`src/rtl/draw_pkg.sv`:
```
// Shared types and constants for the draw scheduler and its command FIFO.
package draw_pkg;

  localparam int unsigned N_ENG    = 3;
  localparam int unsigned X_W      = 8;
  localparam int unsigned Y_W      = 7;
  localparam int unsigned COL_W    = 3;
  localparam int unsigned DIAM_W   = 8;
  localparam int unsigned SCREEN_W = 160;
  localparam int unsigned SCREEN_H = 120;

  typedef enum logic [1:0] {
    ENG_FILL     = 2'd0,
    ENG_CIRCLE   = 2'd1,
    ENG_REULEAUX = 2'd2,
    ENG_BAD      = 2'd3
  } eng_id_t;

  typedef struct packed {
    eng_id_t             eng;
    logic [COL_W-1:0]    colour;
    logic [X_W-1:0]      cx;
    logic [Y_W-1:0]      cy;
    logic [DIAM_W-1:0]   diam;
  } draw_cmd_t;

  typedef enum logic [1:0] {
    S_IDLE,
    S_LOAD,
    S_RUN,
    S_RELEASE
  } sched_state_t;

  // One-hot engine select; the illegal id selects nothing.
  function automatic logic [N_ENG-1:0] eng_onehot(input eng_id_t id);
    logic [N_ENG-1:0] oh;
    oh = '0;
    case (id)
      ENG_FILL:     oh = 3'b001;
      ENG_CIRCLE:   oh = 3'b010;
      ENG_REULEAUX: oh = 3'b100;
      default:      oh = '0;
    endcase
    return oh;
  endfunction

endpackage

```
`src/rtl/draw_cmd_fifo.sv`:
```
// Command FIFO for the draw scheduler; DEPTH must be a power of two >= 2.
module draw_cmd_fifo
  import draw_pkg::*;
#(
  parameter int unsigned DEPTH = 4
) (
  input  logic      clk,
  input  logic      rst_n,
  input  logic      push,
  input  logic      pop,
  input  draw_cmd_t din,
  output draw_cmd_t dout,
  output logic      full,
  output logic      empty
);

  localparam int unsigned AW = $clog2(DEPTH);
  localparam int unsigned CW = $clog2(DEPTH) + 1;

  draw_cmd_t       mem [DEPTH];
  logic [AW-1:0]   wr_ptr;
  logic [AW-1:0]   rd_ptr;
  logic [CW-1:0]   count;
  logic [CW-1:0]   count_n;
  logic            wr_en;
  logic            rd_en;

  assign wr_en   = push && !full;
  assign rd_en   = pop && !empty;
  assign count_n = count + CW'(wr_en) - CW'(rd_en);
  assign dout    = mem[rd_ptr];

  // Pointers wrap naturally; full/empty are registered decodes of the next count.
  always_ff @(posedge clk or negedge rst_n) begin
    if (!rst_n) begin
      wr_ptr <= '0;
      rd_ptr <= '0;
      count  <= '0;
      full   <= 1'b0;
      empty  <= 1'b1;
    end else begin
      if (wr_en) wr_ptr <= wr_ptr + AW'(1);
      if (rd_en) rd_ptr <= rd_ptr + AW'(1);
      count <= count_n;
      full  <= (count_n == CW'(DEPTH));
      empty <= (count_n == '0);
    end
  end

  always_ff @(posedge clk) begin
    if (wr_en) mem[wr_ptr] <= din;
  end

endmodule

```
`src/rtl/draw_scheduler.sv`:
```
// Queues host draw commands and runs the shape engines one at a time on a shared VGA port.
// Optional DRAW_SCHED_PIXCNT_EN adds a saturating per-command plotted-pixel counter.
module draw_scheduler
  import draw_pkg::*;
#(
  parameter int unsigned DEPTH = 4
) (
  input  logic                    clk,
  input  logic                    rst_n,
  input  logic                    cmd_valid,
  output logic                    cmd_ready,
  input  logic [1:0]              cmd_eng,
  input  logic [COL_W-1:0]        cmd_colour,
  input  logic [X_W-1:0]          cmd_cx,
  input  logic [Y_W-1:0]          cmd_cy,
  input  logic [DIAM_W-1:0]       cmd_diam,
  output logic [N_ENG-1:0]        eng_start,
  input  logic [N_ENG-1:0]        eng_done,
  output logic [COL_W-1:0]        eng_colour,
  output logic [X_W-1:0]          eng_cx,
  output logic [Y_W-1:0]          eng_cy,
  output logic [DIAM_W-1:0]       eng_diam,
  input  logic [N_ENG*X_W-1:0]    eng_vga_x,
  input  logic [N_ENG*Y_W-1:0]    eng_vga_y,
  input  logic [N_ENG*COL_W-1:0]  eng_vga_colour,
  input  logic [N_ENG-1:0]        eng_vga_plot,
  output logic [X_W-1:0]          vga_x,
  output logic [Y_W-1:0]          vga_y,
  output logic [COL_W-1:0]        vga_colour,
  output logic                    vga_plot,
  output logic                    busy,
  output logic                    err_badcmd
`ifdef DRAW_SCHED_PIXCNT_EN
  ,
  output logic [15:0]             pix_count
`endif
);

  sched_state_t       state;
  draw_cmd_t          fifo_din;
  draw_cmd_t          fifo_dout;
  draw_cmd_t          cmd_q;
  logic               fifo_full;
  logic               fifo_empty;
  logic               push;
  logic               pop;
  logic [N_ENG-1:0]   act;
  logic               done_act_c;
  logic               plot_c;

  assign fifo_din   = '{eng: eng_id_t'(cmd_eng), colour: cmd_colour, cx: cmd_cx,
                        cy: cmd_cy, diam: cmd_diam};
  assign cmd_ready  = !fifo_full;
  assign push       = cmd_valid && !fifo_full;
  assign pop        = (state == S_IDLE) && !fifo_empty;
  assign done_act_c = |(eng_done & act);

  draw_cmd_fifo #(.DEPTH(DEPTH)) u_fifo (
    .clk   (clk),
    .rst_n (rst_n),
    .push  (push),
    .pop   (pop),
    .din   (fifo_din),
    .dout  (fifo_dout),
    .full  (fifo_full),
    .empty (fifo_empty)
  );

  // Sequencer: start stays high until done, then waits for done to drop before the next command.
  always_ff @(posedge clk or negedge rst_n) begin
    if (!rst_n) begin
      state      <= S_IDLE;
      cmd_q      <= '0;
      act        <= '0;
      eng_start  <= '0;
      eng_colour <= '0;
      eng_cx     <= '0;
      eng_cy     <= '0;
      eng_diam   <= '0;
      err_badcmd <= 1'b0;
      busy       <= 1'b0;
    end else begin
      busy <= (state != S_IDLE) || !fifo_empty;
      case (state)
        S_IDLE: begin
          if (pop) begin
            cmd_q <= fifo_dout;
            state <= S_LOAD;
          end
        end
        S_LOAD: begin
          eng_colour <= cmd_q.colour;
          eng_cx     <= cmd_q.cx;
          eng_cy     <= cmd_q.cy;
          eng_diam   <= cmd_q.diam;
          act        <= eng_onehot(cmd_q.eng);
          if (cmd_q.eng == ENG_BAD) begin
            err_badcmd <= 1'b1;
            state      <= S_IDLE;
          end else begin
            eng_start <= eng_onehot(cmd_q.eng);
            state     <= S_RUN;
          end
        end
        S_RUN: begin
          if (done_act_c) begin
            eng_start <= '0;
            state     <= S_RELEASE;
          end
        end
        S_RELEASE: begin
          if (!done_act_c) state <= S_IDLE;
        end
        default: state <= S_IDLE;
      endcase
    end
  end

  // Pixel mux from the active engine, clipped to the visible screen.
  always_comb begin
    vga_x      = '0;
    vga_y      = '0;
    vga_colour = '0;
    plot_c     = 1'b0;
    if (state == S_RUN || state == S_RELEASE) begin
      for (int unsigned i = 0; i < N_ENG; i++) begin
        if (act[i]) begin
          vga_x      = eng_vga_x[i*X_W +: X_W];
          vga_y      = eng_vga_y[i*Y_W +: Y_W];
          vga_colour = eng_vga_colour[i*COL_W +: COL_W];
          plot_c     = eng_vga_plot[i];
        end
      end
    end
    vga_plot = plot_c && (vga_x < X_W'(SCREEN_W)) && (vga_y < Y_W'(SCREEN_H));
  end

`ifdef DRAW_SCHED_PIXCNT_EN
  // Plotted-pixel count for the most recent command.
  always_ff @(posedge clk or negedge rst_n) begin
    if (!rst_n) begin
      pix_count <= '0;
    end else if (state == S_LOAD) begin
      pix_count <= '0;
    end else if (vga_plot && (pix_count != 16'hFFFF)) begin
      pix_count <= pix_count + 16'd1;
    end
  end
`endif

endmodule

```
`config.mk`:
```
export PLATFORM = asap7
export DESIGN_NAME = draw_scheduler
export DESIGN_NICKNAME = d
export VERILOG_FILES = /design/src/rtl/draw_pkg.sv /design/src/rtl/draw_cmd_fifo.sv /design/src/rtl/draw_scheduler.sv
export SDC_FILE = /design/constraint.sdc
export NUM_CORES = 1
export LEC_CHECK = 0
export ABC_AREA = 1
export ABC_CLOCK_PERIOD_IN_PS = 390
export BUFFER_PORTS_ARGS = -buffer_cell BUFx4_ASAP7_75t_R
export CORE_ASPECT_RATIO = 1.4
export CORE_MARGIN = 2.5
export CORE_UTILIZATION = 45
export CORNER = BC
export DETAILED_ROUTE_END_ITERATION = 8
export PLACE_DENSITY = 0.71
export RECOVER_POWER = 100
export SLEW_MARGIN = 20
export SYNTH_ARGS = -nofsm -noshare
export SYNTH_HDL_FRONTEND = slang
export SYNTH_SLANG_ARGS = --single-unit
```
`constraint.sdc`:
```
# times in ps, capacitances in fF
create_clock -name clk -period 390 [get_ports clk]
set_input_delay 58.5 -clock clk [delete_from_list [all_inputs] [get_ports clk]]
set_output_delay 58.5 -clock clk [all_outputs]
set_load 1 [all_outputs]
```
==> results.py, run 1 <==
metrics = {
    "die": {
        "dieArea_um2": 487,
        "io_pins": 142,
        "core_um2": 282,
        "initial_core_util_pct": 46.2,
        "die_x_um": 19.4,
        "die_h_um": 25.1,
        "placementRows": 73,
    },
    "power_and_ir_drop": {
        "pwr-share-clk_pct": 14.7,
        "power_frac_comb_pct": 48.8,
        "switching_power_w": 0.00146,
        "pwr-share-seq_pct": 36.5,
        "p_total_w": 0.00401,
        "p_sw_share_pct": 36.3,
        "p_leak_nw": 79.9,
        "p_int_w": 0.00255,
        "vdd_drop_max_mv": 6.39,
        "powerDensity_mw_per_mm2": 26300,
    },
    "worst_setup_path": {
        "path_class": "reg -> out",
        "crit_fanout": 22,
        "path_buf_inv": 2,
        "cp-start-kind": "flip-flop",
        "crit_slowest_cell": "DFFASRHQNx1",
        "cp.required_ps": 332,
        "crit_top_cell": "NOR2x1",
        "reg2reg_slack_ps": 53,
        "cp_num_cells": 7,
        "ff2ff_path_depth": 5,
        "crit_chain": "INVx2 -> NOR2x1 -> NAND2x1 -> AO21x1 -> AOI21x1 -> NOR2x1 -> BUFx4",
        "crit_arrival_ps": 302,
        "cp-startpoint": "act[1]$_DFFE_PN0P_",
        "max_stage_delay_ps": 64,
        "cp_top_family": "simple AND/OR/NAND/NOR gates",
        "worstReg2RegEnd": "cmd_q[11]$_DFFE_PN0P_",
        "setup.worst_path.end": "vga_plot",
        "endpoint_kind": "output pin",
        "r2r-start": "state[1]$_DFFE_PN0P_",
    },
    "timing": {
        "fmax_mhz": 2780,
        "finalHoldViolCount": 0,
        "setup_viol": 0,
        "fin_crit_sh_pct": 92.3,
        "period_minus_slack_ps": 360,
        "tightest_slew_ps": 409,
        "finalMaxSlewViolations": 57,
        "relSlewSlack_pct": -27.7,
        "rsz0062_at_grt": "false",
        "timing.setup.tns_ps": 0,
        "final.setup_skew_ps": 4.42,
    },
    "final_layout": {
        "post-route-util_pct": 54.0,
        "drive_above_1_share_pct": 25.0,
        "stdcell_area_um2": 152,
        "area_delta_synth_final_pct": 16.8,
        "nets": 1275,
        "antenna_cells": 0,
    },
    "global_route": {
        "grt_overflow": 0,
        "grt_pass1_vias": 7565,
        "track_usage_pct": 6.41,
        "grt_start_max_net_pins": 66,
        "grt_pass1_wl_mm": 4.05,
    },
    "clocking": {
        "clk_path_buf_depth": 2,
        "cts.sinks": 185,
        "clockRootBuffer": "BUFx4",
        "clk_latency_ps": 64,
        "cts_tree": "done",
        "cts_made_buffers": 17,
        "htree_num_levels": 4,
        "clk_pin_slew_worst_paths_ps": 15,
    },
    "drt": {
        "vias": 8353,
        "antenna_left": 0,
        "via_per_inst": 6.22,
        "drt-initial-drc-count": 167,
        "totalWireLength_mm": 2.58,
        "detail_route.wl_per_cell_um": 1.92,
        "firstDrtPassIters": 4,
        "drcViolationCount": 0,
    },
    "synth": {
        "synth_most_common_cell": "INVx1",
        "async_flop_share_pct": 39.5,
        "synth-seq-cells": 185,
        "ys_types": 28,
        "synth_cells": 999,
        "synth_fa_ha_area_share_pct": 0.157,
        "syn_area_per_cell_um2": 0.130,
        "synth_common_cells": "INVx1, AO21x1, NOR2x1, DFFHQNx1, NAND2x1",
        "synth_comb_area_leader": "compound AO/OA/AOI/OAI gates",
        "yosysTopAreaCell": "DFFHQNx1",
        "netlist_area_um2": 130,
        "synth_warnings": 1,
        "ys.flop_type": "DFFHQNx1",
        "ys_seq_area_share_pct": 46.3,
        "yosys.area_share.simple_pct": 18.2,
        "synth_compound_area_share_pct": 24.7,
        "synthTopCellsByArea": "DFFHQNx1, DFFASRHQNx1, AO21x1",
        "yosysTopAreaCellShare_pct": 25.1,
        "synth_xor_area_share_pct": 0.738,
    },
    "placed_design": {
        "hpwlAfterDp_mm": 1.84,
        "portBuffers": 141,
        "place_area_um2": 148,
        "gp_congestion": 0.520,
    },
    "worst_hold_path": {
        "hp-start": "cmd_cx[0]",
        "hold_path.class": "in -> reg",
    },
    "job": {
        "maxCapViolCount": 1,
    },
    "outcome": {
        "status": "finished with violations",
        "violations": "capacitance limit, slew limit",
    },
}
## cells by family after synthesis
logic type	Yosys count
DFF	185
adders and majority gates	1
xor gates and xnor gates	6
buffers and inverters	224
AOI/OAI and AO/OA	318
other	1
and+or+nand+nor	264
## metrics by stage
stage | worst slack [ps] | instances | hold slack, ps
2_1_floorplan | 158 | 1071 | 32.7
3_3_place_gp | 101 | 1309 | 37.7
3_5_place_dp | 98.1 | 1309 | 38.2
4_1_cts | 28.2 | 1341 | 8.82
5_1_grt | 17.0 | 1342 | 10.0
6_report | 29.9 | 1342 | 14.1
## power groups by stage
stage          logic, W  clock network, W  registers (W)
6_report        0.00196          0.000588        0.00146
5_1_grt         0.00206          0.000615        0.00148
4_1_cts         0.00196          0.000596        0.00147
3_5_place_dp    0.00195                 0        0.00149
3_3_place_gp    0.00194                 0        0.00149
2_1_floorplan   0.00171                 0        0.00145
## area by class of cell
class,count,area [um2]
tie,73,3.19
clock inverter,11,1.04
tap,146,4.26
inverter,166,7.29
clock buffer,21,4.07
multi-input combinational,589,56.9
fill,1552,130
sequential,185,60.3
timing repair buffer,151,15.2
## timing repair
item,4_1_cts,5_1_grt
hold buffers,0,1
gates resized for setup,0,0
hold endpoints to repair,0,1
setup buffers,0,0
endpoints found under the setup margin,0,0
## worst min-delay path by stage
stage	endpoint	slack, ps	cells past startpoint
5_1_grt	u_fifo.mem[2][17]$_DFFE_PP_	10	2
6_report	u_fifo.mem[3][15]$_DFFE_PP_	14	2
3_5_place_dp	eng_start[0]$_DFFE_PN0P_	38	1
4_1_cts	cmd_q[9]$_DFFE_PN0P_	9	1
3_3_place_gp	err_badcmd$_DFFE_PN0P_	38	1
2_1_floorplan	u_fifo.empty$_DFF_PN1_	33	0
## sequential cells by signal, summed over array words and instances, names as in the netlist
name,cells
u_fifo.mem,112
eng_start,3
state,2
eng_diam,8
busy,1
eng_cy,7
u_fifo.wr_ptr,2
u_fifo.empty,1
err_badcmd,1
eng_cx,8
act,3
u_fifo.rd_ptr,2
u_fifo.count,3
cmd_q,28
eng_colour,3
u_fifo.full,1
## placed cells by master, fill, tap and decap left out, types with 8 or more instances in the layout
cell type | netlist | final
AOI22x1 | 25 | 25
BUFx2 | 34 | 8
OA21x2 | 89 | 89
AO21x1 | 150 | 150
TIEHIx1 | 1 | 73
BUFx10 | 0 | 16
OAI21x1 | 34 | 34
INVx1 | 163 | 164
NAND2x1 | 104 | 105
AND2x2 | 16 | 16
DFFASRHQNx1 | 73 | 73
BUFx4 | 0 | 141
NOR2x1 | 129 | 130
AOI21x1 | 19 | 19
DFFHQNx1 | 112 | 112
## routing by layer
| layer | wire (um) | GRT usage (%) | up-vias |
|---|---|---|---|
| M1 | - | - | 3430 |
| M2 | 1150 | 15.2 | 4548 |
| M3 | 1120 | 11.5 | 330 |
| M4 | 246 | 2.95 | 45 |
| M5 | 65 | 1.80 | 0 |
| M6 | 0 | 0 | 0 |
| M7 | 0 | 0 | - |
Note: power is estimated with default switching activity, not from simulation.
==> run 2: changes to the inputs <==
Settings changed: GPL_ROUTABILITY_DRIVEN set to 0, RECOVER_POWER 100 to 25, SYNTH_HIERARCHICAL set to 1, SYNTH_MINIMUM_KEEP_SIZE set to 0.
==> run 2 against run 1 <==
The flow now finishes without violations. Clock power down 4.1%. Synthesized cell count down 8.3%. Sequential power down 21%. Clock skew up 0.11 ps. Largest cell class unchanged. Largest power group is now registers.
==> results.py, run 2 <==
metrics = {
    "final_layout": {
        "nets": 1188,
        "final_cell_mix": "AO21x1, NAND2x1, BUFx4",
        "top_regs": "u_fifo/mem: 112 flops, cmd_q: 28 flops",
        "fill_cells": 1484,
        "final_common_cell": "AO21x1",
        "top_register": "u_fifo/mem",
        "multiInputGateArea_um2": 57.0,
        "drive_above_1_share_pct": 30.7,
        "area_delta_synth_final_pct": 15.8,
        "seq_area_um2": 60.3,
        "antenna_cells": 0,
        "largest_register_ff_count": 112,
    },
    "die": {
        "placementRows": 73,
        "die_x_um": 19.2,
        "die_h_um": 24.9,
        "initial_core_util_pct": 45.7,
        "dieArea_um2": 480,
        "io_pins": 142,
        "core_um2": 280,
    },
    "worst_hold_path": {
        "hold_path.class": "in -> reg",
        "min_path_cells": 2,
    },
    "drt": {
        "via_per_inst": 6.37,
        "totalWireLength_mm": 2.45,
        "antenna_left": 0,
        "firstDrtPassIters": 3,
        "vias": 7989,
        "drt-initial-drc-count": 132,
        "detail_route.wl_per_cell_um": 1.95,
        "drcViolationCount": 0,
    },
    "power_and_ir_drop": {
        "p_leak_nw": 89.2,
        "p_total_w": 0.00252,
        "powerDensity_mw_per_mm2": 17000,
        "vdd_drop_max_mv": 4.76,
    },
    "global_route": {
        "track_usage_pct": 6.25,
        "grt_overflow": 0,
        "grt_pass1_wl_mm": 3.86,
        "grt_pass1_vias": 7332,
        "grt_start_max_net_pins": 74,
    },
    "timing": {
        "period_minus_slack_ps": 342,
        "finalHoldViolCount": 0,
        "fmax_mhz": 2930,
        "fin_crit_sh_pct": 87.6,
        "fin_ws_ps": 48.2,
        "rsz0062_at_grt": "false",
        "tightest_slew_ps": 295,
        "finalMaxSlewViolations": 0,
        "final.setup_skew_ps": 4.54,
        "relSlewSlack_pct": 7.78,
        "setup_viol": 0,
        "timing.setup.tns_ps": 0,
    },
    "placed_design": {
        "portBuffers": 141,
        "hpwlAfterDp_mm": 1.74,
        "pre_cts_slack_ps": 113,
    },
    "worst_setup_path": {
        "crit_slowest_cell": "DFFASRHQNx1",
        "ff2ff_path_depth": 10,
        "cp_top_family": "flip-flops",
        "reg2reg_slack_ps": 114,
        "endpoint_kind": "output pin",
        "crit_fanout": 22,
        "max_stage_delay_ps": 74,
        "crit_chain": "INVx8 -> NOR2x1 -> NAND2x1 -> AO21x1 -> AOI21x1 -> NOR2x2 -> BUFx4",
        "crit_arrival_ps": 283,
        "cp_num_cells": 7,
        "path_buf_inv": 2,
        "cp-start-kind": "flip-flop",
        "path_class": "reg -> out",
        "cp.required_ps": 332,
    },
    "synth": {
        "synth_fa_ha_area_share_pct": 0.160,
        "yosys.area_share.simple_pct": 17.3,
        "yosysTopAreaCell": "DFFHQNx1",
        "synth_warnings": 33,
        "netlist_area_um2": 128,
        "synth_xor_area_share_pct": 0.878,
        "synth_common_cells": "AO21x1, NAND2x1, OA21x2, DFFHQNx1, DFFASRHQNx1",
        "synth_most_common_cell": "AO21x1",
        "async_flop_share_pct": 39.5,
        "ys_types": 28,
        "ys.flop_type": "DFFHQNx1",
        "syn_area_per_cell_um2": 0.140,
        "synth_comb_area_leader": "compound AO/OA/AOI/OAI gates",
        "synth_cells": 916,
        "ys_seq_area_share_pct": 47.2,
        "synth-seq-cells": 185,
        "yosysTopAreaCellShare_pct": 25.6,
        "synthTopCellsByArea": "DFFHQNx1, DFFASRHQNx1, AO21x1",
        "synth_compound_area_share_pct": 26.2,
    },
    "clocking": {
        "post-cts-setup-buffer-count": 0,
        "clockRootBuffer": "BUFx4",
        "clk_path_buf_depth": 2,
        "cts_made_buffers": 17,
        "cts_tree": "done",
        "clk_latency_ps": 64,
        "cts.sinks": 185,
        "cts_resized": 0,
        "htree_num_levels": 4,
        "cts.hold.buffers_added": 0,
        "clk_pin_slew_worst_paths_ps": 13,
    },
    "outcome": {
        "status": "completed",
    },
    "job": {
        "maxCapViolCount": 0,
    },
}
-- run 2: changes by cell type in the layout (fill, tap and decap cells not counted), sizes merged, moves of 2 or more --
cell	change
AND2	-2
AND3	-2
AO21	+46
AOI21	-5
AOI22	-25
BUF	+10
INV	-113
NAND2	+52
NOR2	-68
OA21	+36
OAI21	-19
OR3	+2
-- run 2: per-stage QoR --
| step | util (%) | area (um2) | cells | hold WS (ps) |
|---|---|---|---|---|
| 2_1_floorplan | - | 131 | 987 | 32.7 |
| 3_3_place_gp | 51.2 | 143 | 1223 | 37.2 |
| 3_5_place_dp | 51.2 | 143 | 1223 | 37.8 |
| 4_1_cts | 53.0 | 148 | 1255 | 13.2 |
| 5_1_grt | 52.9 | 148 | 1255 | 11.5 |
| 6_report | 52.9 | 148 | 1255 | 15.7 |
-- run 2: per-layer routing --
layer / part of all wire (%) / up-vias / GRT usage (%) / wire length (um)
M7: 0 / - / 0 / 0
M6: 0 / 0 / 0 / 0
M5: 3.5 / 0 / 2.07 / 85
M4: 11 / 51 / 2.95 / 262
M3: 42 / 352 / 10.9 / 1020
M2: 44 / 4305 / 15.0 / 1090
M1: - / 3281 / - / -
-- run 2: cell families (layout without fill, tap and decap cells) --
kind of cell             Yosys count  count (layout)
AO/OA/AOI/OAI                    351             351
XOR/XNOR                           7               7
adder cells (fa/ha/maj)            1               1
buffers and inverters            124             246
flip-flops                       185             185
other                              2              73
AND/OR/NAND/NOR                  246             246
-- run 2: area by class of cell --
type	count	share of cell area, %
clock inverter	3	0.128
timing repair buffer	153	10.5
tie	73	2.16
clock buffer	29	3.14
sequential	185	40.8
tap	146	2.88
inverter	61	1.91
multi-input combinational	605	38.5
-- run 2: worst reg2reg max path: cells and delay by family (launching register included) --
| family | cells | stage delay [ps] |
|---|---|---|
| buffers and inverters | 2 | 27 |
| adder cells (fa/ha/maj) | 1 | 39 |
| AO/OA/AOI/OAI | 2 | 29 |
| AND/OR/NAND/NOR | 5 | 106 |
| flip-flops | 1 | 60 |
-- run 2: worst paths after layout --
check                                            start                         end
worst max-delay path                act[1]$_DFFE_PN0P_                    vga_plot
min in group asynchronous                        rst_n     eng_diam[2]$_DFFE_PN0P_
worst min-delay path                       cmd_diam[2]  u_fifo/mem[0][2]$_DFFE_PP_
max in group asynchronous                        rst_n      u_fifo/empty$_DFF_PN1_
worst max register to register    state[1]$_DFFE_PN0P_      u_fifo/empty$_DFF_PN1_
worst min register to register  err_badcmd$_DFFE_PN0P_      err_badcmd$_DFFE_PN0P_
-- run 2: power by group --
part	switching [W]	internal, W	total (W)
Sequential	0.000148	0.00100	0.00115
Clock	0.000246	0.000318	0.000564
Combinational	0.000331	0.000476	0.000807
==> run 3: changes to the inputs <==
Settings changed: ABC_CLOCK_PERIOD_IN_PS 390 to 350, BUFFER_PORTS_ARGS -buffer_cell BUFx4_ASAP7_75t_R to unset, DONT_BUFFER_PORTS set to 1, PLACE_DENSITY 0.71 to 0.66, TNS_END_PERCENT set to 100.
Clock period 390 ps to 350 ps, I/O delays scaled along.
==> run 3 against run 2 <==
Global-route usage decreased by 0.23 points. Critical path depth fell by 1. First-iteration DRC count up 30%. Clock skew is 2.6 ps higher. Critical endpoint unchanged.
==> results.py, run 3 (synthesis results as in run 2) <==
metrics = {
    "timing": {
        "finalHoldViolCount": 0,
        "timing.setup.tns_ps": 0,
        "fmax_mhz": 3180,
        "relSlewSlack_pct": 9.42,
        "fin_crit_sh_pct": 89.7,
        "period_minus_slack_ps": 314,
        "whs_ps": 3.06,
        "rsz0062_at_grt": "false",
        "final.setup_skew_ps": 7.18,
        "setup_viol": 0,
        "tightest_slew_ps": 290,
        "finalMaxSlewViolations": 0,
    },
    "worst_setup_path": {
        "path_class": "reg -> out",
        "endpoint_kind": "output pin",
        "crit_fanout": 22,
        "crit_arrival_ps": 262,
        "cp-start-kind": "flip-flop",
        "cp.required_ps": 298,
    },
    "clocking": {
        "cts.hold.buffers_added": 29,
        "clk_latency_ps": 66,
        "cts_tree": "done",
        "cts_made_buffers": 17,
        "clk_path_buf_depth": 2,
        "htree_num_levels": 4,
        "clk_pin_slew_worst_paths_ps": 13,
        "cts.sinks": 185,
        "clockRootBuffer": "BUFx4",
        "cts_resized": 0,
        "post-cts-setup-buffer-count": 0,
    },
    "final_layout": {
        "top_register": "u_fifo/mem",
        "fill_cells": 1479,
        "drive_above_1_share_pct": 23.4,
        "top_regs": "u_fifo/mem: 112 flops, cmd_q: 28 flops",
        "final_cell_mix": "AO21x1, NAND2x1, OA21x2",
        "post-route-util_pct": 48.8,
        "seq_area_um2": 60.3,
        "multiInputGateArea_um2": 57.1,
        "antenna_cells": 0,
        "nets": 1080,
        "largest_register_ff_count": 112,
        "area_delta_synth_final_pct": 6.91,
        "stdcell_area_um2": 137,
        "final_common_cell": "AO21x1",
    },
    "placed_design": {
        "place_area_um2": 129,
        "hpwlAfterDp_mm": 1.70,
        "portBuffers": 0,
    },
    "drt": {
        "totalWireLength_mm": 2.42,
        "m4_length_um": 271,
        "vias": 7556,
        "drt-initial-drc-count": 172,
        "detail_route.wl_per_cell_um": 2.11,
        "drcViolationCount": 0,
        "via_per_inst": 6.59,
        "antenna_left": 0,
        "firstDrtPassIters": 3,
        "m2_length_mm": 1.05,
        "wl_m3_mm": 1.04,
    },
    "power_and_ir_drop": {
        "p_leak_nw": 78.6,
        "powerDensity_mw_per_mm2": 20800,
        "vdd_drop_max_mv": 6.56,
    },
    "job": {
        "maxCapViolCount": 0,
    },
    "global_route": {
        "grt_overflow": 0,
        "grt_pass1_wl_mm": 3.70,
        "track_usage_pct": 6.02,
        "grt_start_max_net_pins": 74,
        "grt_pass1_vias": 6641,
    },
    "die": {
        "die_x_um": 19.2,
        "dieArea_um2": 480,
        "core_um2": 280,
        "die_h_um": 24.9,
        "placementRows": 73,
        "initial_core_util_pct": 45.7,
        "io_pins": 142,
    },
    "worst_hold_path": {
        "hold_path.class": "in -> reg",
    },
    "outcome": {
        "status": "completed",
    },
}
-- run 3: worst paths after layout --
kind	to	cells past startpoint	slack [ps]	from
worst max-delay path	vga_plot	6	36	act[1]$_DFFE_PN0P_
worst min-delay path	state[1]$_DFFE_PN0P_	2	3	eng_done[2]
worst max register to register	act[1]$_DFFE_PN0P_	4	76	state[1]$_DFFE_PN0P_
worst min register to register	err_badcmd$_DFFE_PN0P_	1	38	err_badcmd$_DFFE_PN0P_
max in group asynchronous	cmd_q[16]$_DFFE_PN0P_	4	227	rst_n
min in group asynchronous	eng_diam[1]$_DFFE_PN0P_	3	12	rst_n
-- run 3: final cells by class --
cell class / count / share of cell area (%)
Timing Repair Buffer: 45 / 2.66
Multi-Input combinational cell: 605 / 41.7
Tap cell: 146 / 3.12
Inverter: 61 / 2.07
Clock inverter: 10 / 0.576
Clock buffer: 22 / 3.35
Tie cell: 73 / 2.34
Sequential cell: 185 / 44.1
-- run 3: layer usage --
layer	global-route usage (%)	vias up	share of wire, %
M5	1.63	0	2.4
M3	10.6	318	43
M2	14.4	4120	43
M4	3.11	53	11
M7	0	-	0
M6	0	0	0
M1	-	3065	-
-- run 3: worst max-delay path, stage by stage, from the launching register on --
cell and delay, ps:
DFFASRHQNx1 74, INVx8 24, NOR2x1 42, NAND2x1 17, AO21x1 18, AOI21x1 12, NOR2x2 9
-- run 3: power by group --
part	total, W	switching [W]	internal (W)
Sequential	0.00128	0.000166	0.00112
Combinational	0.000873	0.000367	0.000506
Clock	0.000685	0.000301	0.000384
-- run 3: stage by stage --
stage / total power, W / setup slack, ps / instances
2_1_floorplan: 0.00215 / 79.9 / 987
3_3_place_gp: 0.00215 / 100 / 1082
3_5_place_dp: 0.00215 / 98.1 / 1082
4_1_cts: 0.00285 / 30.4 / 1143
5_1_grt: 0.00293 / 18.7 / 1147
6_report: 0.00284 / 36.0 / 1147
